This run uses the ASAP7 PDK with modified .lib files. The gates' delay, capacitance and power values were changed, so the results differ from those of the original ASAP7. The other PDK files (.lef, .gds, wire RC) are unchanged.

### src/rtl/usd_pkg.sv
// usd_pkg: shared types and constants for the microSD card-side CMD responder.
// Holds the FSM state encoding, response type codes, CRC7 polynomial, frame
// lengths and the single-step CRC7 update used by usd_crc7.
package usd_pkg;

  typedef enum logic [2:0] {
    ST_IDLE     = 3'd0,
    ST_RX       = 3'd1,
    ST_CHK      = 3'd2,
    ST_WAIT_RSP = 3'd3,
    ST_GAP      = 3'd4,
    ST_TX       = 3'd5,
    ST_RELEASE  = 3'd6
  } state_t;

  typedef enum logic [1:0] {
    RSP_NONE = 2'b00,
    RSP_R2   = 2'b01,
    RSP_R1   = 2'b10,
    RSP_R3   = 2'b11
  } rsp_type_t;

  // x^7 + x^3 + 1 with the x^7 term implied
  localparam logic [6:0] CRC7_POLY = 7'h09;

  localparam int CMD_FRAME_LEN = 48;
  localparam int R2_FRAME_LEN  = 136;

  // One serial CRC7 step, MSB-first data
  function automatic logic [6:0] crc7_step(input logic [6:0] crc, input logic din);
    logic fb;
    fb = din ^ crc[6];
    return {crc[5:0], 1'b0} ^ (fb ? CRC7_POLY : 7'd0);
  endfunction

endpackage

### src/rtl/usd_cmd_responder_if.sv
// usd_cmd_responder_if: CMD-line pad signals plus the command/response
// handshake between the responder and card-emulation logic.
//   slave  : the responder (samples sdCmdIn/rsp*, drives everything else)
//   master : pad/host model and card-emulation logic
// Optional build macro: USD_RSP_CRC_INJECT_EN adds the crcInject request bit.
interface usd_cmd_responder_if;
  logic         sdCmdIn;
  logic         sdCmdOut;
  logic         sdCmdEn;
  logic         cmdValid;
  logic [5:0]   cmdIndex;
  logic [31:0]  cmdArg;
  logic         crcErr;
  logic         rspValid;
  logic [1:0]   rspType;
  logic [119:0] rspData;
  logic         rspDone;
  logic         busy;
`ifdef USD_RSP_CRC_INJECT_EN
  logic         crcInject;
`endif

  modport slave (
`ifdef USD_RSP_CRC_INJECT_EN
    input  crcInject,
`endif
    input  sdCmdIn, rspValid, rspType, rspData,
    output sdCmdOut, sdCmdEn, cmdValid, cmdIndex, cmdArg, crcErr, rspDone, busy
  );

  modport master (
`ifdef USD_RSP_CRC_INJECT_EN
    output crcInject,
`endif
    output sdCmdIn, rspValid, rspType, rspData,
    input  sdCmdOut, sdCmdEn, cmdValid, cmdIndex, cmdArg, crcErr, rspDone, busy
  );
endinterface

### src/rtl/usd_crc7.sv
// usd_crc7: serial CRC7 accumulator.
//   clk_i, rst_i : clock and synchronous active-high reset
//   clr_i        : restart from zero; combined with en_i the bit is folded into zero
//   en_i, bit_i  : shift one data bit in
//   crc_o        : current remainder
module usd_crc7
  import usd_pkg::*;
(
  input  logic       clk_i,
  input  logic       rst_i,
  input  logic       clr_i,
  input  logic       en_i,
  input  logic       bit_i,
  output logic [6:0] crc_o
);
  logic [6:0] crc_q;

  // Remainder register
  always_ff @(posedge clk_i) begin
    if (rst_i) begin
      crc_q <= 7'd0;
    end else if (en_i) begin
      crc_q <= crc7_step(clr_i ? 7'd0 : crc_q, bit_i);
    end else if (clr_i) begin
      crc_q <= 7'd0;
    end else begin
      crc_q <= crc_q;
    end
  end

  assign crc_o = crc_q;
endmodule

### src/rtl/usd_cmd_responder.sv
// usd_cmd_responder: card-side end of the microSD CMD line.
// Receives 48-bit host commands (start/transmission/end bits + CRC7 checked),
// reports index/argument, then sends an R1/R3 (48-bit) or R2 (136-bit) response.
//   sdClk, sysRst : clock, synchronous active-high reset
//   bus (slave)   : sdCmdIn/sdCmdOut/sdCmdEn pad, cmdValid/cmdIndex/cmdArg/crcErr,
//                   rspValid/rspType/rspData/rspDone, busy
// Parameters: NCR (2..63) idle cycles before the response, RSP_TIMEOUT cycles to
// wait for rspValid. Optional build macro USD_RSP_CRC_INJECT_EN adds crcInject.
module usd_cmd_responder
  import usd_pkg::*;
#(
  parameter int NCR         = 2,
  parameter int RSP_TIMEOUT = 64
) (
  input logic                sdClk,
  input logic                sysRst,
  usd_cmd_responder_if.slave bus
);
  localparam logic [7:0] RX_FIRST_BIT = 8'(CMD_FRAME_LEN - 2);
  localparam logic [7:0] GAP_LAST     = 8'(NCR - 1);
  localparam logic [7:0] TMO_LAST     = 8'(RSP_TIMEOUT - 1);
  localparam logic [7:0] R1_DATA_LEN  = 8'(CMD_FRAME_LEN - 8);
  localparam logic [7:0] R2_DATA_LEN  = 8'(R2_FRAME_LEN - 8);
  localparam logic [7:0] R2_CRC_FIRST = 8'd8;  // R2 CRC skips the 8-bit header

  state_t       state_q;
  rsp_type_t    tx_type_q;
  logic [7:0]   cnt_q;
  logic [45:0]  rx_sh_q;
  logic [127:0] tx_sh_q;
  logic         inj_q, sd_out_q, sd_en_q, cmd_valid_q, crc_err_q, rsp_done_q, busy_q;
  logic [5:0]   cmd_index_q;
  logic [31:0]  cmd_arg_q;

  logic [46:0]  rx_frame_s;
  logic         rx_pass_s, rx_crc_en_s, tx_active_s, tx_crc_en_s, inj_s;
  logic [6:0]   crc_rx_s, crc_tx_s, crc_word_s;
  logic [7:0]   tx_idx_s, tx_len_s, tx_end_s;
  logic [127:0] tx_load_s;

`ifdef USD_RSP_CRC_INJECT_EN
  assign inj_s = bus.crcInject;
`else
  assign inj_s = 1'b0;
`endif

  // Frame bits 46..0 as they stand on the edge that samples the end bit
  assign rx_frame_s  = {rx_sh_q, bus.sdCmdIn};
  assign rx_pass_s   = (rx_frame_s[7:1] == crc_rx_s) && rx_frame_s[0] && rx_frame_s[46];
  assign rx_crc_en_s = ((state_q == ST_IDLE) && !bus.sdCmdIn) ||
                       ((state_q == ST_RX) && (cnt_q >= 8'd8));

  // The start bit leaves on the GAP exit edge, so that edge is TX bit 0
  assign tx_active_s = (state_q == ST_TX) || ((state_q == ST_GAP) && (cnt_q == GAP_LAST));
  assign tx_idx_s    = (state_q == ST_TX) ? cnt_q : 8'd0;
  assign tx_len_s    = (tx_type_q == RSP_R2) ? R2_DATA_LEN : R1_DATA_LEN;
  assign tx_end_s    = tx_len_s + 8'd8;
  assign tx_crc_en_s = tx_active_s && (tx_idx_s < tx_len_s) &&
                       ((tx_type_q == RSP_R1) ||
                        ((tx_type_q == RSP_R2) && (tx_idx_s >= R2_CRC_FIRST)));

  usd_crc7 u_crc_rx (.clk_i(sdClk), .rst_i(sysRst), .clr_i(state_q == ST_IDLE),
                     .en_i(rx_crc_en_s), .bit_i(bus.sdCmdIn), .crc_o(crc_rx_s));
  usd_crc7 u_crc_tx (.clk_i(sdClk), .rst_i(sysRst), .clr_i(state_q == ST_GAP),
                     .en_i(tx_crc_en_s), .bit_i(tx_sh_q[127]), .crc_o(crc_tx_s));

  // CRC field sent after the data; R3 carries all-ones instead of a CRC
  always_comb begin
    if (tx_type_q == RSP_R3) begin
      crc_word_s = 7'h7F;
    end else begin
      crc_word_s = {crc_tx_s[6:1], crc_tx_s[0] ^ inj_q};
    end
  end

  // Response header + data, MSB-aligned for shifting out
  always_comb begin
    case (bus.rspType)
      RSP_R2:  tx_load_s = {2'b00, 6'h3F, bus.rspData};
      RSP_R1:  tx_load_s = {2'b00, cmd_index_q, bus.rspData[31:0], 88'd0};
      default: tx_load_s = {2'b00, 6'h3F, bus.rspData[31:0], 88'd0};
    endcase
  end

  // Command/response FSM with registered line and status outputs
  always_ff @(posedge sdClk) begin
    if (sysRst) begin
      state_q     <= ST_IDLE;
      tx_type_q   <= RSP_NONE;
      cnt_q       <= 8'd0;
      rx_sh_q     <= 46'd0;
      tx_sh_q     <= 128'd0;
      inj_q       <= 1'b0;
      sd_out_q    <= 1'b1;
      sd_en_q     <= 1'b0;
      cmd_valid_q <= 1'b0;
      crc_err_q   <= 1'b0;
      rsp_done_q  <= 1'b0;
      busy_q      <= 1'b0;
      cmd_index_q <= 6'd0;
      cmd_arg_q   <= 32'd0;
    end else begin
      cmd_valid_q <= 1'b0;
      crc_err_q   <= 1'b0;
      rsp_done_q  <= 1'b0;
      case (state_q)
        ST_IDLE: begin
          sd_out_q <= 1'b1;
          sd_en_q  <= 1'b0;
          busy_q   <= !bus.sdCmdIn;
          if (!bus.sdCmdIn) begin
            state_q <= ST_RX;
            cnt_q   <= RX_FIRST_BIT;
          end
        end
        ST_RX: begin
          rx_sh_q <= {rx_sh_q[44:0], bus.sdCmdIn};
          if (cnt_q == 8'd0) begin
            // Verdict is registered here so cmdValid/crcErr are high during CHK
            state_q <= ST_CHK;
            if (rx_pass_s) begin
              cmd_valid_q <= 1'b1;
              cmd_index_q <= rx_frame_s[45:40];
              cmd_arg_q   <= rx_frame_s[39:8];
            end else begin
              crc_err_q <= 1'b1;
            end
          end else begin
            cnt_q <= cnt_q - 8'd1;
          end
        end
        ST_CHK: begin
          cnt_q <= 8'd0;
          if (cmd_valid_q) begin
            state_q <= ST_WAIT_RSP;
          end else begin
            state_q <= ST_IDLE;
            busy_q  <= 1'b0;
          end
        end
        ST_WAIT_RSP: begin
          if (bus.rspValid && (bus.rspType == RSP_NONE)) begin
            state_q <= ST_IDLE;
            busy_q  <= 1'b0;
          end else if (bus.rspValid) begin
            state_q   <= ST_GAP;
            tx_type_q <= rsp_type_t'(bus.rspType);
            tx_sh_q   <= tx_load_s;
            inj_q     <= inj_s;
            cnt_q     <= 8'd0;
          end else if (cnt_q == TMO_LAST) begin
            state_q <= ST_IDLE;
            busy_q  <= 1'b0;
          end else begin
            cnt_q <= cnt_q + 8'd1;
          end
        end
        ST_GAP: begin
          if (cnt_q == GAP_LAST) begin
            state_q  <= ST_TX;
            sd_out_q <= tx_sh_q[127];
            sd_en_q  <= 1'b1;
            tx_sh_q  <= {tx_sh_q[126:0], 1'b0};
            cnt_q    <= 8'd1;
          end else begin
            cnt_q <= cnt_q + 8'd1;
          end
        end
        ST_TX: begin
          if (cnt_q == tx_end_s) begin
            state_q    <= ST_RELEASE;
            sd_out_q   <= 1'b1;
            rsp_done_q <= 1'b1;
          end else if (cnt_q == tx_len_s) begin
            // CRC is complete now: send its MSB, queue the rest plus end bit
            sd_out_q <= crc_word_s[6];
            tx_sh_q  <= {crc_word_s[5:0], 1'b1, 121'd0};
            cnt_q    <= cnt_q + 8'd1;
          end else begin
            sd_out_q <= tx_sh_q[127];
            tx_sh_q  <= {tx_sh_q[126:0], 1'b0};
            cnt_q    <= cnt_q + 8'd1;
          end
        end
        ST_RELEASE: begin
          state_q  <= ST_IDLE;
          sd_out_q <= 1'b1;
          sd_en_q  <= 1'b0;
          busy_q   <= 1'b0;
        end
        default: begin
          state_q  <= ST_IDLE;
          sd_out_q <= 1'b1;
          sd_en_q  <= 1'b0;
          busy_q   <= 1'b0;
        end
      endcase
    end
  end

  assign bus.sdCmdOut = sd_out_q;
  assign bus.sdCmdEn  = sd_en_q;
  assign bus.cmdValid = cmd_valid_q;
  assign bus.cmdIndex = cmd_index_q;
  assign bus.cmdArg   = cmd_arg_q;
  assign bus.crcErr   = crc_err_q;
  assign bus.rspDone  = rsp_done_q;
  assign bus.busy     = busy_q;
endmodule
### src/flat_wrapper.sv
// flat-port wrapper written by rule: the top's interface ports become plain ports
module usd_cmd_responder_flat import usd_pkg::*;
#(
  parameter int NCR         = 2,
  parameter int RSP_TIMEOUT = 64
)
  (sdClk, sysRst, bus_sdCmdIn, bus_rspValid, bus_rspType, bus_rspData, bus_sdCmdOut, bus_sdCmdEn, bus_cmdValid, bus_cmdIndex, bus_cmdArg, bus_crcErr, bus_rspDone, bus_busy);
  usd_cmd_responder_if bus_i ();
  input logic sdClk;
  input logic sysRst;
  input wire logic [$bits(bus_i.sdCmdIn)-1:0] bus_sdCmdIn;
  input wire logic [$bits(bus_i.rspValid)-1:0] bus_rspValid;
  input wire logic [$bits(bus_i.rspType)-1:0] bus_rspType;
  input wire logic [$bits(bus_i.rspData)-1:0] bus_rspData;
  output wire logic [$bits(bus_i.sdCmdOut)-1:0] bus_sdCmdOut;
  output wire logic [$bits(bus_i.sdCmdEn)-1:0] bus_sdCmdEn;
  output wire logic [$bits(bus_i.cmdValid)-1:0] bus_cmdValid;
  output wire logic [$bits(bus_i.cmdIndex)-1:0] bus_cmdIndex;
  output wire logic [$bits(bus_i.cmdArg)-1:0] bus_cmdArg;
  output wire logic [$bits(bus_i.crcErr)-1:0] bus_crcErr;
  output wire logic [$bits(bus_i.rspDone)-1:0] bus_rspDone;
  output wire logic [$bits(bus_i.busy)-1:0] bus_busy;
  assign bus_i.sdCmdIn = bus_sdCmdIn;
  assign bus_i.rspValid = bus_rspValid;
  assign bus_i.rspType = bus_rspType;
  assign bus_i.rspData = bus_rspData;
  assign bus_sdCmdOut = bus_i.sdCmdOut;
  assign bus_sdCmdEn = bus_i.sdCmdEn;
  assign bus_cmdValid = bus_i.cmdValid;
  assign bus_cmdIndex = bus_i.cmdIndex;
  assign bus_cmdArg = bus_i.cmdArg;
  assign bus_crcErr = bus_i.crcErr;
  assign bus_rspDone = bus_i.rspDone;
  assign bus_busy = bus_i.busy;
  usd_cmd_responder #(.NCR(NCR), .RSP_TIMEOUT(RSP_TIMEOUT)) u_core (.sdClk(sdClk), .sysRst(sysRst), .bus(bus_i));
endmodule
### config.mk
export PLATFORM = asap7
export DESIGN_NAME = usd_cmd_responder_flat
export DESIGN_NICKNAME = d
export VERILOG_FILES = /design/src/rtl/usd_pkg.sv /design/src/rtl/usd_cmd_responder_if.sv /design/src/rtl/usd_crc7.sv /design/src/rtl/usd_cmd_responder.sv /design/src/flat_wrapper.sv
export SDC_FILE = /design/constraint.sdc
export NUM_CORES = 1
export LEC_CHECK = 0
export ABC_AREA = 1
export BUFFER_PORTS_ARGS = -buffer_cell BUFx2_ASAP7_75t_R
export CAP_MARGIN = 10
export CORE_ASPECT_RATIO = 1.2
export CORE_MARGIN = 1.5
export CORE_UTILIZATION = 54
export CORNER = TC
export CTS_CLUSTER_SIZE = 8
export DETAILED_ROUTE_END_ITERATION = 6
export PLACE_DENSITY = 0.76
export SETUP_SLACK_MARGIN = 50.0
export SLEW_MARGIN = 5
export SYNTH_ARGS = -nofsm -noshare
export SYNTH_HDL_FRONTEND = slang
export SYNTH_SLANG_ARGS = --single-unit
export TC_NLDM_LIB_FILES = /design/modified/asap7sc7p5t_AO_RVT_TT_nldm_211120.lib /design/modified/asap7sc7p5t_INVBUF_RVT_TT_nldm_220122.lib /design/modified/asap7sc7p5t_OA_RVT_TT_nldm_211120.lib /design/modified/asap7sc7p5t_SIMPLE_RVT_TT_nldm_211120.lib /design/modified/asap7sc7p5t_SEQ_RVT_TT_nldm_220123.lib
### constraint.sdc
# times in ps, capacitances in fF
create_clock -name sdClk -period 550 [get_ports sdClk]
set_input_delay 27.5 -clock sdClk [delete_from_list [all_inputs] [get_ports sdClk]]
set_output_delay 27.5 -clock sdClk [all_outputs]
set_load 2 [all_outputs]
### asap7_excerpts/config.mk
# Some lines of asap7/config.mk
# The design's config.mk overrides what is set with ?=.
export DONT_USE_CELLS          = *x1p*_ASAP7* *xp*_ASAP7*
export DONT_USE_CELLS          += SDF* ICG*
export MIN_ROUTING_LAYER       ?= M2
export MIN_CLK_ROUTING_LAYER   ?= M4
export MAX_ROUTING_LAYER       ?= M7
### asap7_excerpts/tech.lef
# Some lines of asap7/lef/asap7_tech_1x_201209.lef
LAYER M1
  TYPE ROUTING ;
  DIRECTION VERTICAL ;
  PITCH 0.036 ;
  WIDTH 0.018 ;
END M1
LAYER M2
  TYPE ROUTING ;
  DIRECTION HORIZONTAL ;
  WIDTH 0.018 ;
  PITCH 0.045 0.036 ;
END M2
LAYER M3
  TYPE ROUTING ;
  DIRECTION VERTICAL ;
  PITCH 0.036 ;
  WIDTH 0.018 ;
END M3
LAYER M4
  TYPE ROUTING ;
  DIRECTION HORIZONTAL ;
  PITCH 0.048 ;
  WIDTH 0.024 ;
END M4
LAYER M5
  TYPE ROUTING ;
  DIRECTION VERTICAL ;
  PITCH 0.048 ;
  WIDTH 0.024 ;
END M5
LAYER M6
  TYPE ROUTING ;
  DIRECTION HORIZONTAL ;
  PITCH 0.064 ;
  WIDTH 0.032 ;
END M6
LAYER M7
  TYPE ROUTING ;
  DIRECTION VERTICAL ;
  PITCH 0.064 ;
  WIDTH 0.032 ;
  TYPE ROUTING ;
  DIRECTION VERTICAL ;
END M7
# Some lines of asap7/lef/asap7sc7p5t_28_R_1x_220121a.lef
SITE asap7sc7p5t
  CLASS CORE ;
  SIZE 0.054 BY 0.270 ;
END asap7sc7p5t
### asap7_excerpts/setRC.tcl
# Some lines of asap7/setRC.tcl
# Resistance in kohm and capacitance in fF, per um of wire. Final timing uses extracted values instead.
set_layer_rc -layer M2 -resistance 4.62311E-02 -capacitance 1.84542E-01
set_layer_rc -layer M3 -resistance 3.63251E-02 -capacitance 1.53955E-01
set_layer_rc -layer M4 -resistance 2.03083E-02 -capacitance 1.89434E-01
set_layer_rc -layer M5 -resistance 1.93005E-02 -capacitance 1.71593E-01
set_layer_rc -layer M6 -resistance 1.18619E-02 -capacitance 1.76146E-01
set_layer_rc -layer M7 -resistance 1.25311E-02 -capacitance 1.47030E-01
set_wire_rc -signal -resistance 3.23151E-02 -capacitance 1.73323E-01
set_wire_rc -clock -resistance 5.13971E-02 -capacitance 1.44549E-01
### asap7_excerpts/modified/cells.lib
/* modified .lib (not the original values) */
/* Excerpt of the modified library that the flow read. Cells: for some kinds of gate, the type with
   the most instances after synthesis of the first run. Some cells of the worst setup path after
   synthesis of the first run are included. Some of that path's arcs have their delay table, with
   only the index points near the path's slews and loads. The other tables are samples, cut to their
   first index points. Units and nominal conditions, the same in each file, are given once. Other
   cells, attributes and tables are omitted. */
/* /design/modified/asap7sc7p5t_AO_RVT_TT_nldm_211120.lib (modified) */
library (asap7sc7p5t_AO_RVT_TT_nldm_211120) {
  delay_model : table_lookup;
  capacitive_load_unit (1,ff);
  leakage_power_unit : "1pW";
  time_unit : "1ps";
  voltage_unit : "1V";
  input_threshold_pct_fall : 50;
  input_threshold_pct_rise : 50;
  nom_voltage : 0.7;
  output_threshold_pct_fall : 50;
  output_threshold_pct_rise : 50;
  slew_lower_threshold_pct_fall : 10;
  slew_lower_threshold_pct_rise : 10;
  slew_upper_threshold_pct_fall : 90;
  slew_upper_threshold_pct_rise : 90;
  lu_table_template (delay_template_7x7_x1) {
    variable_1 : input_net_transition;
    variable_2 : total_output_net_capacitance;
  }
  cell (AO221x1_ASAP7_75t_R) {
    area : 0.1458;
    leakage_power () {
      value : 312.228;
    }
    pin (Y) {
      direction : output;
      function : "(A1 * A2) + (B1 * B2) + (C)";
      timing () {
        related_pin : "A1";
        timing_sense : positive_unate;
        timing_type : combinational;
        cell_rise (delay_template_7x7_x1) {
          index_1 ("5, 10");
          index_2 ("0.72, 1.44, 2.88");
          values ( \
            "30.9737, 35.5769, 43.4693", \
            "32.7166, 37.3157, 45.2075" \
          );
        }
      }
    }
    pin (A1) {
      direction : input;
      capacitance : 0.566292;
    }
    pin (A2) {
      direction : input;
      capacitance : 0.525127;
    }
    pin (B1) {
      direction : input;
      capacitance : 0.621403;
    }
    pin (B2) {
      direction : input;
      capacitance : 0.581945;
    }
    pin (C) {
      direction : input;
      capacitance : 0.57799;
    }
  }
}
/* /design/modified/asap7sc7p5t_INVBUF_RVT_TT_nldm_220122.lib (modified) */
library (asap7sc7p5t_INVBUF_RVT_TT_nldm_211120) {
  lu_table_template (delay_template_7x7_x1) {
    variable_1 : input_net_transition;
    variable_2 : total_output_net_capacitance;
  }
  cell (BUFx12f_ASAP7_75t_R) {
    area : 0.26244;
    pin (Y) {
      direction : output;
      function : "A";
      timing () {
        related_pin : "A";
        timing_sense : positive_unate;
        timing_type : combinational;
        cell_rise (delay_template_7x7_x1) {
          index_1 ("20, 40");
          index_2 ("23.04, 46.08, 92.16");
          values ( \
            "29.1814, 38.1033, 55.4758", \
            "34.5591, 43.5179, 60.8577" \
          );
        }
      }
    }
    pin (A) {
      direction : input;
      capacitance : 3.53775;
    }
  }
  cell (BUFx2_ASAP7_75t_R) {
    area : 0.0729;
    leakage_power () {
      value : 326.058;
    }
    pin (Y) {
      direction : output;
      function : "A";
    }
    pin (A) {
      direction : input;
      capacitance : 0.806761;
    }
  }
  cell (INVx1_ASAP7_75t_R) {
    area : 0.04374;
    leakage_power () {
      value : 115.107;
    }
    pin (Y) {
      direction : output;
      function : "!A";
    }
    pin (A) {
      direction : input;
      capacitance : 0.929892;
    }
  }
  cell (INVx3_ASAP7_75t_R) {
    area : 0.0729;
    pin (Y) {
      direction : output;
      function : "!A";
      timing () {
        related_pin : "A";
        timing_sense : negative_unate;
        timing_type : combinational;
        cell_rise (delay_template_7x7_x1) {
          index_1 ("10, 20, 40, 80");
          index_2 ("5.76, 11.52");
          values ( \
            "15.0621, 23.6919", \
            "19.3127, 27.8943", \
            "26.221, 36.5004", \
            "35.6062, 49.8857" \
          );
        }
      }
    }
    pin (A) {
      direction : input;
      capacitance : 2.65029;
    }
  }
}
/* /design/modified/asap7sc7p5t_OA_RVT_TT_nldm_211120.lib (modified) */
library (asap7sc7p5t_OA_RVT_TT_nldm_211120) {
  lu_table_template (delay_template_7x7_x1) {
    variable_1 : input_net_transition;
    variable_2 : total_output_net_capacitance;
  }
  power_lut_template (power_template_7x7_x1) {
    variable_1 : input_transition_time;
    variable_2 : total_output_net_capacitance;
  }
  cell (OAI21x1_ASAP7_75t_R) {
    area : 0.11664;
    leakage_power () {
      value : 249.351;
    }
    pin (Y) {
      direction : output;
      function : "(!A1 * !A2) + (!B)";
      timing () {
        related_pin : "A1";
        timing_sense : negative_unate;
        timing_type : combinational;
        cell_rise (delay_template_7x7_x1) {
          index_1 ("20, 40, 80");
          index_2 ("1.44, 2.88, 5.76");
          values ( \
            "14.0579, 18.5128, 27.1997", \
            "18.3218, 23.6278, 32.528", \
            "24.0986, 31.1652, 42.4616" \
          );
        }
      }
      internal_power () {
        related_pin : "B";
        when : "(!A1 * A2)";
        rise_power (power_template_7x7_x1) {
          index_1 ("5, 10, 20");
          index_2 ("0.72, 1.44");
          values ( \
            "0.20401, 0.206201", \
            "0.198067, 0.202036", \
            "0.195485, 0.196645" \
          );
        }
      }
    }
    pin (A1) {
      direction : input;
      capacitance : 1.56848;
    }
    pin (A2) {
      direction : input;
      capacitance : 1.34302;
    }
    pin (B) {
      direction : input;
      capacitance : 1.76347;
    }
  }
}
/* /design/modified/asap7sc7p5t_SIMPLE_RVT_TT_nldm_211120.lib (modified) */
library (asap7sc7p5t_SIMPLE_RVT_TT_nldm_211120) {
  lu_table_template (delay_template_7x7_x1) {
    variable_1 : input_net_transition;
    variable_2 : total_output_net_capacitance;
  }
  power_lut_template (power_template_7x7_x1) {
    variable_1 : input_transition_time;
    variable_2 : total_output_net_capacitance;
  }
  cell (AND2x2_ASAP7_75t_R) {
    area : 0.08748;
    leakage_power () {
      value : 233.666;
    }
    pin (Y) {
      direction : output;
      function : "(A * B)";
      timing () {
        related_pin : "A";
        timing_sense : positive_unate;
        timing_type : combinational;
        cell_rise (delay_template_7x7_x1) {
          index_1 ("5, 10, 20");
          index_2 ("1.44, 2.88");
          values ( \
            "21.78, 25.7962", \
            "23.1376, 27.1417", \
            "25.7251, 29.7224" \
          );
        }
      }
    }
    pin (A) {
      direction : input;
      capacitance : 0.729822;
    }
    pin (B) {
      direction : input;
      capacitance : 0.794746;
    }
  }
  cell (NAND2x1_ASAP7_75t_R) {
    area : 0.08748;
    leakage_power () {
      value : 232.651;
    }
    pin (Y) {
      direction : output;
      function : "(!A) + (!B)";
    }
    pin (A) {
      direction : input;
      capacitance : 1.0793;
    }
    pin (B) {
      direction : input;
      capacitance : 1.07946;
    }
  }
  cell (NAND2x2_ASAP7_75t_R) {
    area : 0.1458;
    pin (Y) {
      direction : output;
      function : "(!A) + (!B)";
      timing () {
        related_pin : "B";
        timing_sense : negative_unate;
        timing_type : combinational;
        cell_fall (delay_template_7x7_x1) {
          index_1 ("40, 80, 160, 320");
          index_2 ("5.76, 11.52");
          values ( \
            "30.106, 42.4767", \
            "38.8687, 55.8865", \
            "49.93, 73.0469", \
            "61.9079, 93.7034" \
          );
        }
      }
    }
    pin (A) {
      direction : input;
      capacitance : 2.09503;
    }
    pin (B) {
      direction : input;
      capacitance : 2.22308;
    }
  }
  cell (NOR2x1_ASAP7_75t_R) {
    area : 0.08748;
    leakage_power () {
      value : 145.251;
    }
    pin (Y) {
      direction : output;
      function : "(!A * !B)";
      timing () {
        related_pin : "B";
        timing_sense : negative_unate;
        timing_type : combinational;
        cell_rise (delay_template_7x7_x1) {
          index_1 ("10, 20, 40");
          index_2 ("0.72, 1.44, 2.88");
          values ( \
            "9.32491, 12.2202, 17.6375", \
            "11.7868, 15.1922, 20.7581", \
            "15.0486, 19.5973, 26.7462" \
          );
        }
      }
      internal_power () {
        related_pin : "B";
        rise_power (power_template_7x7_x1) {
          index_1 ("5, 10, 20");
          index_2 ("0.72, 1.44");
          values ( \
            "0.19615, 0.199994", \
            "0.189931, 0.195846", \
            "0.185661, 0.188813" \
          );
        }
      }
    }
    pin (A) {
      direction : input;
      capacitance : 1.15156;
    }
    pin (B) {
      direction : input;
      capacitance : 1.16976;
    }
  }
  cell (OR2x2_ASAP7_75t_R) {
    area : 0.08748;
    pin (Y) {
      direction : output;
      function : "(A) + (B)";
      timing () {
        related_pin : "B";
        timing_sense : positive_unate;
        timing_type : combinational;
        cell_rise (delay_template_7x7_x1) {
          index_1 ("20, 40, 80");
          index_2 ("1.44, 2.88, 5.76, 11.52");
          values ( \
            "18.1165, 20.7753, 25.5646, 34.5777", \
            "22.5205, 25.2361, 30.0744, 39.2203", \
            "28.5482, 31.3677, 36.2531, 45.4301" \
          );
        }
      }
    }
    pin (A) {
      direction : input;
      capacitance : 0.648598;
    }
    pin (B) {
      direction : input;
      capacitance : 0.666578;
    }
  }
  cell (OR3x1_ASAP7_75t_R) {
    area : 0.08748;
    leakage_power () {
      value : 241.039;
    }
    pin (Y) {
      direction : output;
      function : "(A) + (B) + (C)";
    }
    pin (A) {
      direction : input;
      capacitance : 0.757132;
    }
    pin (B) {
      direction : input;
      capacitance : 0.707919;
    }
    pin (C) {
      direction : input;
      capacitance : 0.708285;
    }
  }
  cell (XOR2x2_ASAP7_75t_R) {
    area : 0.16038;
    leakage_power () {
      value : 442.696;
    }
    pin (Y) {
      direction : output;
      function : "(A * !B) + (!A * B)";
      timing () {
        related_pin : "A";
        timing_sense : positive_unate;
        timing_type : combinational;
        when : "!B";
        cell_rise (delay_template_7x7_x1) {
          index_1 ("5, 10, 20");
          index_2 ("1.44, 2.88, 5.76");
          values ( \
            "22.3974, 26.1959, 32.7059", \
            "23.5703, 27.3662, 33.8761", \
            "25.7451, 29.5233, 36.0105" \
          );
        }
      }
    }
    pin (A) {
      direction : input;
      capacitance : 1.22471;
    }
    pin (B) {
      direction : input;
      capacitance : 1.2928;
    }
  }
}
/* /design/modified/asap7sc7p5t_SEQ_RVT_TT_nldm_220123.lib (modified) */
library (asap7sc7p5t_SEQ_RVT_TT_nldm_220123) {
  lu_table_template (delay_template_7x7) {
    variable_1 : input_net_transition;
    variable_2 : total_output_net_capacitance;
  }
  power_lut_template (passive_power_template_7x1) {
    variable_1 : input_transition_time;
  }
  cell (DFFHQNx1_ASAP7_75t_R) {
    area : 0.2916;
    leakage_power () {
      value : 415.824;
    }
    pin (QN) {
      direction : output;
      function : "IQN";
      timing () {
        related_pin : "CLK";
        timing_sense : non_unate;
        timing_type : rising_edge;
        cell_rise (delay_template_7x7) {
          index_1 ("5, 10");
          index_2 ("5.76, 11.52");
          values ( \
            "68.6223, 90.839", \
            "70.2496, 92.4663" \
          );
        }
      }
    }
    pin (CLK) {
      direction : input;
      capacitance : 0.631399;
      internal_power () {
        when : "(!D * !QN)";
        fall_power (passive_power_template_7x1) {
          index_1 ("5, 10, 20");
          values ( \
            "0.591052, 0.587517, 0.581441" \
          );
        }
      }
    }
    pin (D) {
      direction : input;
      capacitance : 0.743233;
    }
    ff (IQN,IQNN) {
      clocked_on : "CLK";
      next_state : "!D";
    }
  }
}
Results with the modified .lib:
The excerpt's cells in the synthesized netlist of the first run

Instances and area:

| cell type                     | number | area (um^2) |
|---|---|---|
| NOR2x1                        | 433    | 37.879 |
| INVx1                         | 357    | 15.615 |
| OAI21x1                       | 317    | 36.975 |
| DFFHQNx1                      | 245    | 71.442 |
| OR3x1                         | 114    | 9.973 |
| BUFx2                         | 102    | 7.436 |
| AO221x1                       | 32     | 4.666 |
| NAND2x1                       | 21     | 1.837 |
| XOR2x2                        | 18     | 2.887 |
| OR2x2                         | 14     | 1.225 |
| AND2x2                        | 13     | 1.137 |
| BUFx12f                       | 9      | 2.362 |
| NAND2x2                       | 2      | 0.292 |
| INVx3                         | 2      | 0.146 |
| types not in the excerpt (12) | 198    | 20.558 |
| total                         | 1877   | 214.428 |

Worst setup path after synthesis of the first run, arc by arc

Ideal clock, no wire load.

Path type: flip-flop to flip-flop
Clock arrival at the launching flip-flop: 0.0 ps

Arc by arc:

| cell type | timing arc | edge in and out | slew at the input (ps) | fanout | output load (fF) | cell delay (ps) | output arrival (ps) |
|---|---|---|---|---|---|---|---|
| DFFHQNx1  | CLK -> QN  | rise -> rise    | 0.0                    | 9      | 10.26            | 84.4            | 84.4 |
| NAND2x2   | B -> Y     | rise -> fall    | 92.2                   | 7      | 7.39             | 45.7            | 130.0 |
| NOR2x2    | B -> Y     | fall -> rise    | 56.5                   | 10     | 14.95            | 49.6            | 179.6 |
| INVx3     | A -> Y     | rise -> fall    | 72.2                   | 4      | 4.95             | 26.4            | 206.0 |
| OAI21x1   | A1 -> Y    | fall -> rise    | 30.1                   | 3      | 2.61             | 20.2            | 226.2 |
| OR2x2     | B -> Y     | rise -> rise    | 26.2                   | 5      | 4.92             | 25.6            | 251.8 |
| NOR2x2    | A -> Y     | rise -> fall    | 20.4                   | 5      | 6.89             | 22.3            | 274.1 |
| INVx3     | A -> Y     | fall -> rise    | 34.5                   | 5      | 6.76             | 26.0            | 300.1 |
| BUFx12f   | A -> Y     | rise -> rise    | 31.3                   | 10     | 30.52            | 35.1            | 335.2 |
| BUFx12f   | A -> Y     | rise -> rise    | 31.8                   | 10     | 23.58            | 32.6            | 367.8 |
| NOR2x2    | B -> Y     | rise -> fall    | 25.8                   | 1      | 1.17             | 11.7            | 379.5 |
| NOR2x1    | B -> Y     | fall -> rise    | 12.9                   | 1      | 0.74             | 10.1            | 389.6 |

Arrival: 389.6 ps
Required time: 530.8 ps
Setup slack: 141.2 ps

Results with the modified .lib:
==> results of run 1 <==
## kinds of logic after synthesis
family          after synthesis  share of synthesized area (%)
simple gates                622                           25.9
flops                       245                           33.3
compound gates              505                           26.8
xor+xnor                     18                           1.35
buf+inv                     487                           12.6
## metal layers
metal,global-route usage [%],vias to the layer above,part of all wire (%)
M7,0,-,0
M6,0,0,0
M5,2.33,0,3.4
M4,2.42,140,8.5
M3,21.3,782,51
M2,22.0,8459,37
M1,-,6519,-
## path summary, 6_finish.rpt
path                   endpoint  slack, ps  cells past startpoint
max           u_core.tx_sh_q[0]         63                      9
min           u_core.state_q[2]          5                      4
max reg2reg   u_core.tx_sh_q[0]         63                      9
min reg2reg  u_core.rx_sh_q[45]         57                      1
## state kept, by name (all words and copies together) (netlist names), 2 cells and up
name	count
u_core.bus.cmdIndex	6
u_core.tx_sh_q	128
u_core.tx_type_q	2
u_core.cnt_q	8
u_core.state_q	3
u_core.u_crc_tx.crc_o	7
u_core.bus.cmdArg	32
u_core.u_crc_rx.crc_o	7
u_core.rx_sh_q	46
## area by class of cell
type | instances | area [sq um]
fillers | 1921 | 139
multi-input cells | 1145 | 116
flip-flops and latches | 245 | 71.5
repair buffers | 421 | 32.8
inverters | 364 | 16.2
clock buffers | 37 | 11.0
well taps | 160 | 4.67
clock inverters | 2 | 0.525
## placed cells by master, fill, tap and decap left out, drive strengths merged, types with 3 or more instances in the layout
| cell type | netlist | routed |
|---|---|---|
| AND2 | 13 | 13 |
| AND3 | 4 | 4 |
| AO21 | 18 | 18 |
| AO221 | 32 | 32 |
| AOI21 | 12 | 12 |
| BUF | 123 | 458 |
| DFFHQN | 245 | 245 |
| INV | 364 | 365 |
| NAND2 | 23 | 23 |
| NOR2 | 446 | 446 |
| NOR3 | 3 | 3 |
| OA21 | 122 | 122 |
| OA211 | 3 | 3 |
| OAI21 | 317 | 317 |
| OR2 | 14 | 14 |
| OR3 | 114 | 114 |
| OR4 | 5 | 5 |
| XOR2 | 18 | 18 |
## through the flow
stage                     hold WS [ps]  util [%]
final                             4.87      64.5
after floorplan                   43.9         -
after CTS                         1.74      64.3
after global placement            57.2      57.3
after detailed placement          57.0      57.3
after global routing              2.92      64.5
## power by group through the flow
stage,clock (mW),sequential [mW],combinational [mW]
3_5_place_dp,0,0.670,0.327
3_3_place_gp,0,0.670,0.325
4_1_cts,0.706,0.656,0.357
6_report,0.701,0.655,0.360
2_1_floorplan,0,0.667,0.291
5_1_grt,0.724,0.657,0.376
## repair_timing
action | 4_1_cts | 5_1_grt
endpoints found under the setup margin | 0 | 47
hold buffers | 220 | 0
hold endpoints to repair | 138 | 0
setup buffers | 0 | 4
resized for setup | 0 | 3
## worst max-delay path: cells and delay by family (launching register included)
kind	cells	cell delay, ps
DFF	1	76
buffers and inverters	2	112
AOI/OAI and AO/OA	2	42
and+or+nand+nor	5	166
==> reports/qor.csv, run 1 <==
stage;metric;value;unit
layout;area_growth;17.9;%
clocking;clockRootBuffer;BUFx8;
critical_path;required;636;ps
clocking;cts_buffers;36;
global_route;grt_pass1_vias;15300;
logic_synthesis;synthDistinctLibCells;26;
outcome;status;complete, but fails checks;
logic_synthesis;synth_area_per_cell;0.114;sq um
global_route;grt_pass1_wl;7160;um
power_and_ir_drop;swShare;33.7;%
logic_synthesis;yosys_warnings;1;
placement;dp.cells;2110;
power_and_ir_drop;comb_power_share;21.0;%
timing;rsz0062_at_grt;false;
drt;dr.pass1.iters;4;
clocking;path_clk_slew;12;ps
placement;placed_area;224;sq um
global_route;grt_overflow;0;
logic_synthesis;yosysTopAreaCell;DFFHQNx1;
outcome;violations;max-slew violations;
timing;layout_setup_ws;62.9;ps
clocking;cts_max_path_buffers;3;
flow_run;cap_violations;0;
placement;dp_slack;64.3;ps
placement;place_hpwl;2770;um
drt;vias_per_cell;6.70;
worst_hold_path;hp-class;primary input to flop;
logic_synthesis;synth_seq_area_share;33.3;%
logic_synthesis;ys_ff_latch;245;
timing;fmax;2.05;GHz
clocking;clk_latency;108;ps
die;core-area;392;sq um
timing;fin_setup_tns;0;ps
power_and_ir_drop;p_sw;0.577;mW
logic_synthesis;synth_top_flop_cell;DFFHQNx1;
critical_path;crit_path_cell_trace;INVx1 -> OR3x1 -> OAI21x1 -> OR2x2 -> OAI21x1 -> NOR2x2 -> BUFx24 -> AND2x4 -> NOR2x1;
power_and_ir_drop;vdd_drop_max;3.02;mV
die;dieArea;526;sq um
timing;slew_headroom;-31.9;%
critical_path;cp_slowest_cell;DFFHQNx1;
critical_path;critPathMaxStageDelay;76;ps
clocking;clock-sinks;245;
drt;ant_nets;0;
timing;min_period_over_period;88.6;%
drt;totalWireLength;4380;um
critical_path;r2r_start;u_core.cnt_q[3];
power_and_ir_drop;power_density;6790;mW/mm^2
timing;hold_violations;0;
power_and_ir_drop;internal_power;1.14;mW
power_and_ir_drop;sequentialPowerShare;38.2;%
power_and_ir_drop;p_total;1.72;mW
drt;drt_iter0_markers;371;
global_route;grt_max_degree;131;
logic_synthesis;synth-async-reset-ratio;0;%
drt;drc;0;
critical_path;criticalPathCategory;flop to flop;
logic_synthesis;syn_inst;1877;
drt;wl_m3;2230;um
layout;stdcell_count;2374;
logic_synthesis;syn_nets;2003;
logic_synthesis;syn_area;214;sq um
placement;portBuffers;169;
timing;fin_crit;487;ps
critical_path;path_max_fanout;65;
clocking;cts_tree;done;
timing;fin_skew;11.7;ps
timing;drv_slew;63;
layout;drive_gt1_share;29.7;%
power_and_ir_drop;p_clk_share;40.8;%
die;die_x;21.2;um
critical_path;crit_path_start_kind;flop;
die;rows;80;
critical_path;critPathCaptureType;flop;
clocking;htreeDepth;2;
critical_path;crit_top_cell;OAI21x1;
logic_synthesis;yosysMostFrequentCell;NOR2x1;
critical_path;worst_ep_arrival_time;573;ps
die;io_pins;170;
drt;wl_m4;371;um
timing;tightest_slew;422;ps
placement;gp_congestion;0.563;
power_and_ir_drop;leakage;477;nW
logic_synthesis;yosys-top-cells-count;NOR2x1 (433), INVx1 (357), OAI21x1 (317);
drt;wl_per_cell;1.85;um
timing;setup_viol;0;
die;die_y;24.8;um
critical_path;critPathLaunch;u_core.cnt_q[3];
worst_hold_path;holdCritStartpoint;bus_rspValid;
layout;antenna_cells;0;
drt;dr_total_vias;15900;
logic_synthesis;synth_area_leaders;DFFHQNx1 (33%), NOR2x1 (18%), OAI21x1 (17%);
drt;wl_m2;1640;um
logic_synthesis;netlist.area_leader.share;33.3;%
layout;finalNetCount;2339;
global_route;grt_usage;9.92;%
layout;final_area;253;sq um
die;initial_core_util;54.7;%
(Power assumes the default switching activity.)
==> run 2, diff against run 1 <==
PLACE_DENSITY = not set   (was 0.76)
PLACE_DENSITY_LB_ADDON = 0.25   (was not set)
Results with the modified .lib:
==> reports/qor.csv, run 2 (synthesized netlist as in run 1, its figures left out) <==
stage;metric;value;unit
timing;slew_headroom;28.9;%
layout;drive_gt1_share;29.8;%
critical_path;worst_ep_arrival_time;572;ps
timing;fin_setup_tns;0;ps
drt;ant_nets;0;
layout;seq_area;71.5;sq um
power_and_ir_drop;vdd_drop_max;3.37;mV
critical_path;r2r_start;u_core.state_q[0];
die;die_x;21.2;um
layout;multi_input_area;116;sq um
critical_path;reg2regPathDepth;9;
timing;fin_skew;14.3;ps
critical_path;required;637;ps
placement;gp_congestion;0.554;
worst_hold_path;min_path_cells;7;
drt;wl_m2;1690;um
clocking;clk_latency;111;ps
placement;dp.cells;2120;
clocking;clock-sinks;245;
critical_path;critPathCaptureType;flop;
drt;drc;0;
layout;antenna_cells;0;
layout;area_growth;17.9;%
layout;finalNetCount;2344;
power_and_ir_drop;leakage;475;nW
die;io_pins;170;
die;dieArea;526;sq um
drt;wl_per_cell;1.84;um
timing;tightest_slew;227;ps
timing;whs;3.90;ps
placement;dp_slack;66.8;ps
drt;dr_total_vias;15700;
drt;vias_per_cell;6.60;
clocking;path_clk_slew;13;ps
worst_hold_path;holdCritStartpoint;bus_rspData[21];
timing;drv_slew;0;
drt;totalWireLength;4380;um
timing;layout_setup_ws;64.9;ps
timing;setup_viol;0;
global_route;grt_max_degree;131;
global_route;grt_usage;9.97;%
critical_path;criticalPathCategory;flop to flop;
critical_path;crit_path_start_kind;flop;
global_route;grt_pass1_vias;15100;
layout;num-fill-cells;2009;
drt;dr.pass1.iters;4;
clocking;htreeDepth;2;
critical_path;path_max_fanout;130;
clocking;cts_tree;done;
layout;mostFrequentLayoutCells;NOR2x1 (433), BUFx2 (389), INVx1 (355);
global_route;grt_overflow;0;
clocking;cts_buffers;36;
die;initial_core_util;54.7;%
worst_hold_path;hp-class;primary input to flop;
global_route;grt_pass1_wl;7170;um
clocking;clockRootBuffer;BUFx8;
critical_path;critPathLaunch;u_core.state_q[0];
timing;min_period_over_period;88.2;%
placement;portBuffers;169;
power_and_ir_drop;power_density;6790;mW/mm^2
drt;wl_m4;322;um
drt;wl_m3;2210;um
timing;rsz0062_at_grt;false;
timing;hold_violations;0;
clocking;cts_setup_buffers;0;
clocking;cts_max_path_buffers;3;
layout;largest-register;u_core.tx_sh_q;
layout;largest_reg_flops;128;
die;die_y;24.8;um
timing;fmax;2.06;GHz
timing;fin_crit;485;ps
drt;drt_iter0_markers;382;
die;core-area;392;sq um
die;rows;80;
layout;final_common_cell;NOR2x1;
flow_run;cap_violations;0;
outcome;status;complete, no violations;
layout;stdcell_count;2379;
placement;place_hpwl;2850;um
run 2: changes by cell type in the layout (fill, tap and decap cells not counted), sizes merged:
cell / before / now
BUF: 458 / 463
run 2: final cells by class:
| type | count | area share [%] |
|---|---|---|
| Tap cell | 160 | 1.84 |
| Multi-Input combinational cell | 1145 | 45.9 |
| Timing Repair Buffer | 426 | 13.0 |
| Sequential cell | 245 | 28.3 |
| Clock inverter | 2 | 0.208 |
| Inverter | 364 | 6.41 |
| Clock buffer | 37 | 4.36 |
run 2: critical path: stages, from the launching register on:
cell and delay [ps]:
DFFHQNx1 77, INVx2 32, NAND2x2 34, NOR2x1 42, INVx2 47, OAI21x1 31
NOR2x2 38, BUFx24 62, OAI21x1 22, NOR2x1 15
run 2: worst paths after layout:
check / endpoint / slack, ps
hold / removal: u_core.tx_sh_q[109] / 4
hold reg to reg: u_core.rx_sh_q[45] / 56
setup / recovery: u_core.tx_sh_q[119] / 65
setup reg to reg: u_core.tx_sh_q[119] / 65
run 2: power by group:
part	leakage (nW)	internal [mW]	switching (mW)	total, mW
logic	335	0.123	0.236	0.360
clock network	42.7	0.396	0.307	0.703
registers	98.0	0.619	0.0364	0.655
total	475	1.14	0.580	1.72
run 2: through the flow:
step	util [%]	cell area, sq um	power, mW
after floorplan	-	214	0.958
after global placement	57.5	225	0.997
after detailed placement	57.5	225	1.00
after CTS	64.5	253	1.72
after global routing	64.5	253	1.76
final	64.5	253	1.72
run 2: what timing repair did:
action	4_1_cts	5_1_grt
setup endpoints to repair	0	82
endpoints found under the hold margin	138	1
hold buffers	219	1
gates resized for setup	0	2
run 2: metal layers:
layer	vias to the layer above	GRT usage (%)	part of all wire, %
M1	6529	-	-
M3	709	21.4	51
M7	-	0	0
M5	0	2.45	3.6
M2	8301	22.1	38
M6	0	0	0
M4	158	2.25	7.3
==> run 3, diff against run 2 <==
CTS_BUF_LIST = BUFx4_ASAP7_75t_R BUFx8_ASAP7_75t_R BUFx16f_ASAP7_75t_R   (was not set)
clock period = 600 ps   (was 550 ps; I/O delays follow)
Results with the modified .lib:
==> reports/qor.csv, run 3 (synthesized netlist as in run 1, its figures left out) <==
stage;metric;value;unit
critical_path;critPathCaptureType;flop;
critical_path;path_delay_family;simple AND/OR/NAND/NOR gates;
power_and_ir_drop;p_clk_share;41.1;%
placement;portBuffers;169;
power_and_ir_drop;comb_power_share;20.7;%
critical_path;crit_path_start_kind;flop;
die;die_x;21.2;um
timing;fmax;1.88;GHz
die;initial_core_util;54.7;%
placement;place_hpwl;2770;um
timing;slew_headroom;15.6;%
placement;gp_congestion;0.555;
drt;vias_per_cell;6.60;
die;rows;80;
drt;totalWireLength;4390;um
clocking;cts_setup_buffers;0;
drt;dr.pass1.iters;4;
critical_path;worst_ep_arrival_time;619;ps
worst_hold_path;hp-class;primary input to flop;
critical_path;path_max_fanout;130;
drt;wl_m4;312;um
layout;final_common_cell;NOR2x1;
flow_run;cap_violations;0;
layout;drive_gt1_share;29.2;%
timing;tightest_slew;270;ps
outcome;status;complete, no violations;
layout;num-fill-cells;1978;
clocking;path_clk_slew;13;ps
layout;mostFrequentLayoutCells;NOR2x1 (433), BUFx2 (384), INVx1 (355);
timing;drv_slew;0;
timing;fin_crit;532;ps
drt;drc;0;
timing;setup_viol;0;
critical_path;critPathMaxStageDelay;87;ps
power_and_ir_drop;sequentialPowerShare;38.2;%
timing;min_period_over_period;88.6;%
die;core-area;392;sq um
critical_path;crit_path_cell_trace;INVx1 -> NAND2x1 -> NOR2x1 -> OAI21x1 -> OR2x2 -> OAI21x1 -> NOR2x2 -> BUFx24 -> AND2x2 -> NOR2x1;
power_and_ir_drop;leakage;474;nW
clocking;cts_buffers;36;
global_route;grt_overflow;0;
clocking;cts_hold_buffers;215;
die;dieArea;526;sq um
power_and_ir_drop;swShare;33.7;%
global_route;grt_pass1_vias;15200;
drt;wl_m2;1670;um
power_and_ir_drop;p_sw;0.531;mW
clocking;cts_tree;done;
timing;fin_setup_tns;0;ps
power_and_ir_drop;internal_power;1.05;mW
critical_path;criticalPathCategory;flop to flop;
timing;hold_violations;0;
power_and_ir_drop;power_density;6260;mW/mm^2
layout;area_growth;17.4;%
layout;stdcell_count;2361;
drt;wl_m3;2240;um
timing;rsz0062_at_grt;false;
clocking;clock-sinks;245;
global_route;grt_pass1_wl;7220;um
critical_path;required;687;ps
layout;finalNetCount;2325;
drt;ant_nets;0;
drt;dr_total_vias;15600;
layout;largest-register;u_core.tx_sh_q;
drt;wl_per_cell;1.86;um
critical_path;cp_slowest_cell;DFFHQNx1;
global_route;grt_usage;10.0;%
power_and_ir_drop;vdd_drop_max;2.19;mV
die;die_y;24.8;um
layout;multi_input_area;116;sq um
clocking;clockRootBuffer;BUFx8;
clocking;ctsResizeCount;0;
clocking;htreeDepth;2;
layout;seq_area;71.4;sq um
drt;drt_iter0_markers;344;
die;io_pins;170;
global_route;grt_max_degree;131;
critical_path;crit_buf_inv;2;
clocking;cts_max_path_buffers;3;
layout;largest_reg_flops;128;
layout;antenna_cells;0;
timing;fin_skew;11.8;ps
clocking;clk_latency;109;ps
placement;dp.cells;2106;
[run 3: area by class of cell]
| type | instances | area share (%) |
|---|---|---|
| well taps | 160 | 1.85 |
| clock inverters | 3 | 0.139 |
| clock buffers | 37 | 4.43 |
| repair buffers | 407 | 12.7 |
| inverters | 364 | 6.44 |
| multi-input cells | 1145 | 46.1 |
| flip-flops and latches | 245 | 28.4 |
[run 3: layer usage]
layer,up-vias,track usage [%],share of wire (%)
M7,-,0,0
M6,0,0,0
M5,0,2.51,3.8
M4,154,2.20,7.1
M3,685,21.5,51
M2,8253,22.2,38
M1,6492,-,-
[run 3: worst register-to-register path, delay by kind of cell (launching register included)]
family                 cells  stage delay [ps]
AO/OA/AOI/OAI              2               55
flip-flops                 1               87
AND/OR/NAND/NOR            6              268
buffers and inverters      2              101
[run 3: through the flow]
step | util, % | setup WS [ps] | total power [mW] | hold WS (ps) | area (sq um)
floorplan | - | 191 | 0.878 | 46.4 | 214
global placement | 57.3 | 110 | 0.912 | 57.0 | 225
detailed placement | 57.3 | 104 | 0.914 | 56.9 | 225
CTS | 64.2 | 98.1 | 1.58 | 0.101 | 252
global route | 64.2 | 57.4 | 1.62 | 1.02 | 252
finish | 64.2 | 68.3 | 1.58 | 1.56 | 252
[run 3: worst paths after layout]
check	start	slack (ps)	cells after the start	endpoint
min reg2reg	u_core.rx_sh_q[45]	56	1	u_core.rx_sh_q[45]
max	u_core.tx_type_q[0]	68	10	u_core.tx_sh_q[0]
max reg2reg	u_core.tx_type_q[0]	68	10	u_core.tx_sh_q[0]
min	bus_rspData[21]	2	7	u_core.tx_sh_q[21]
[run 3: power groups by stage]
stage          logic [mW]  registers, mW  clock network [mW]
2_1_floorplan       0.267          0.611                   0
3_3_place_gp        0.298          0.615                   0
3_5_place_dp        0.299          0.615                   0
4_1_cts             0.326          0.602               0.655
5_1_grt             0.342          0.603               0.672
6_report            0.326          0.601               0.649
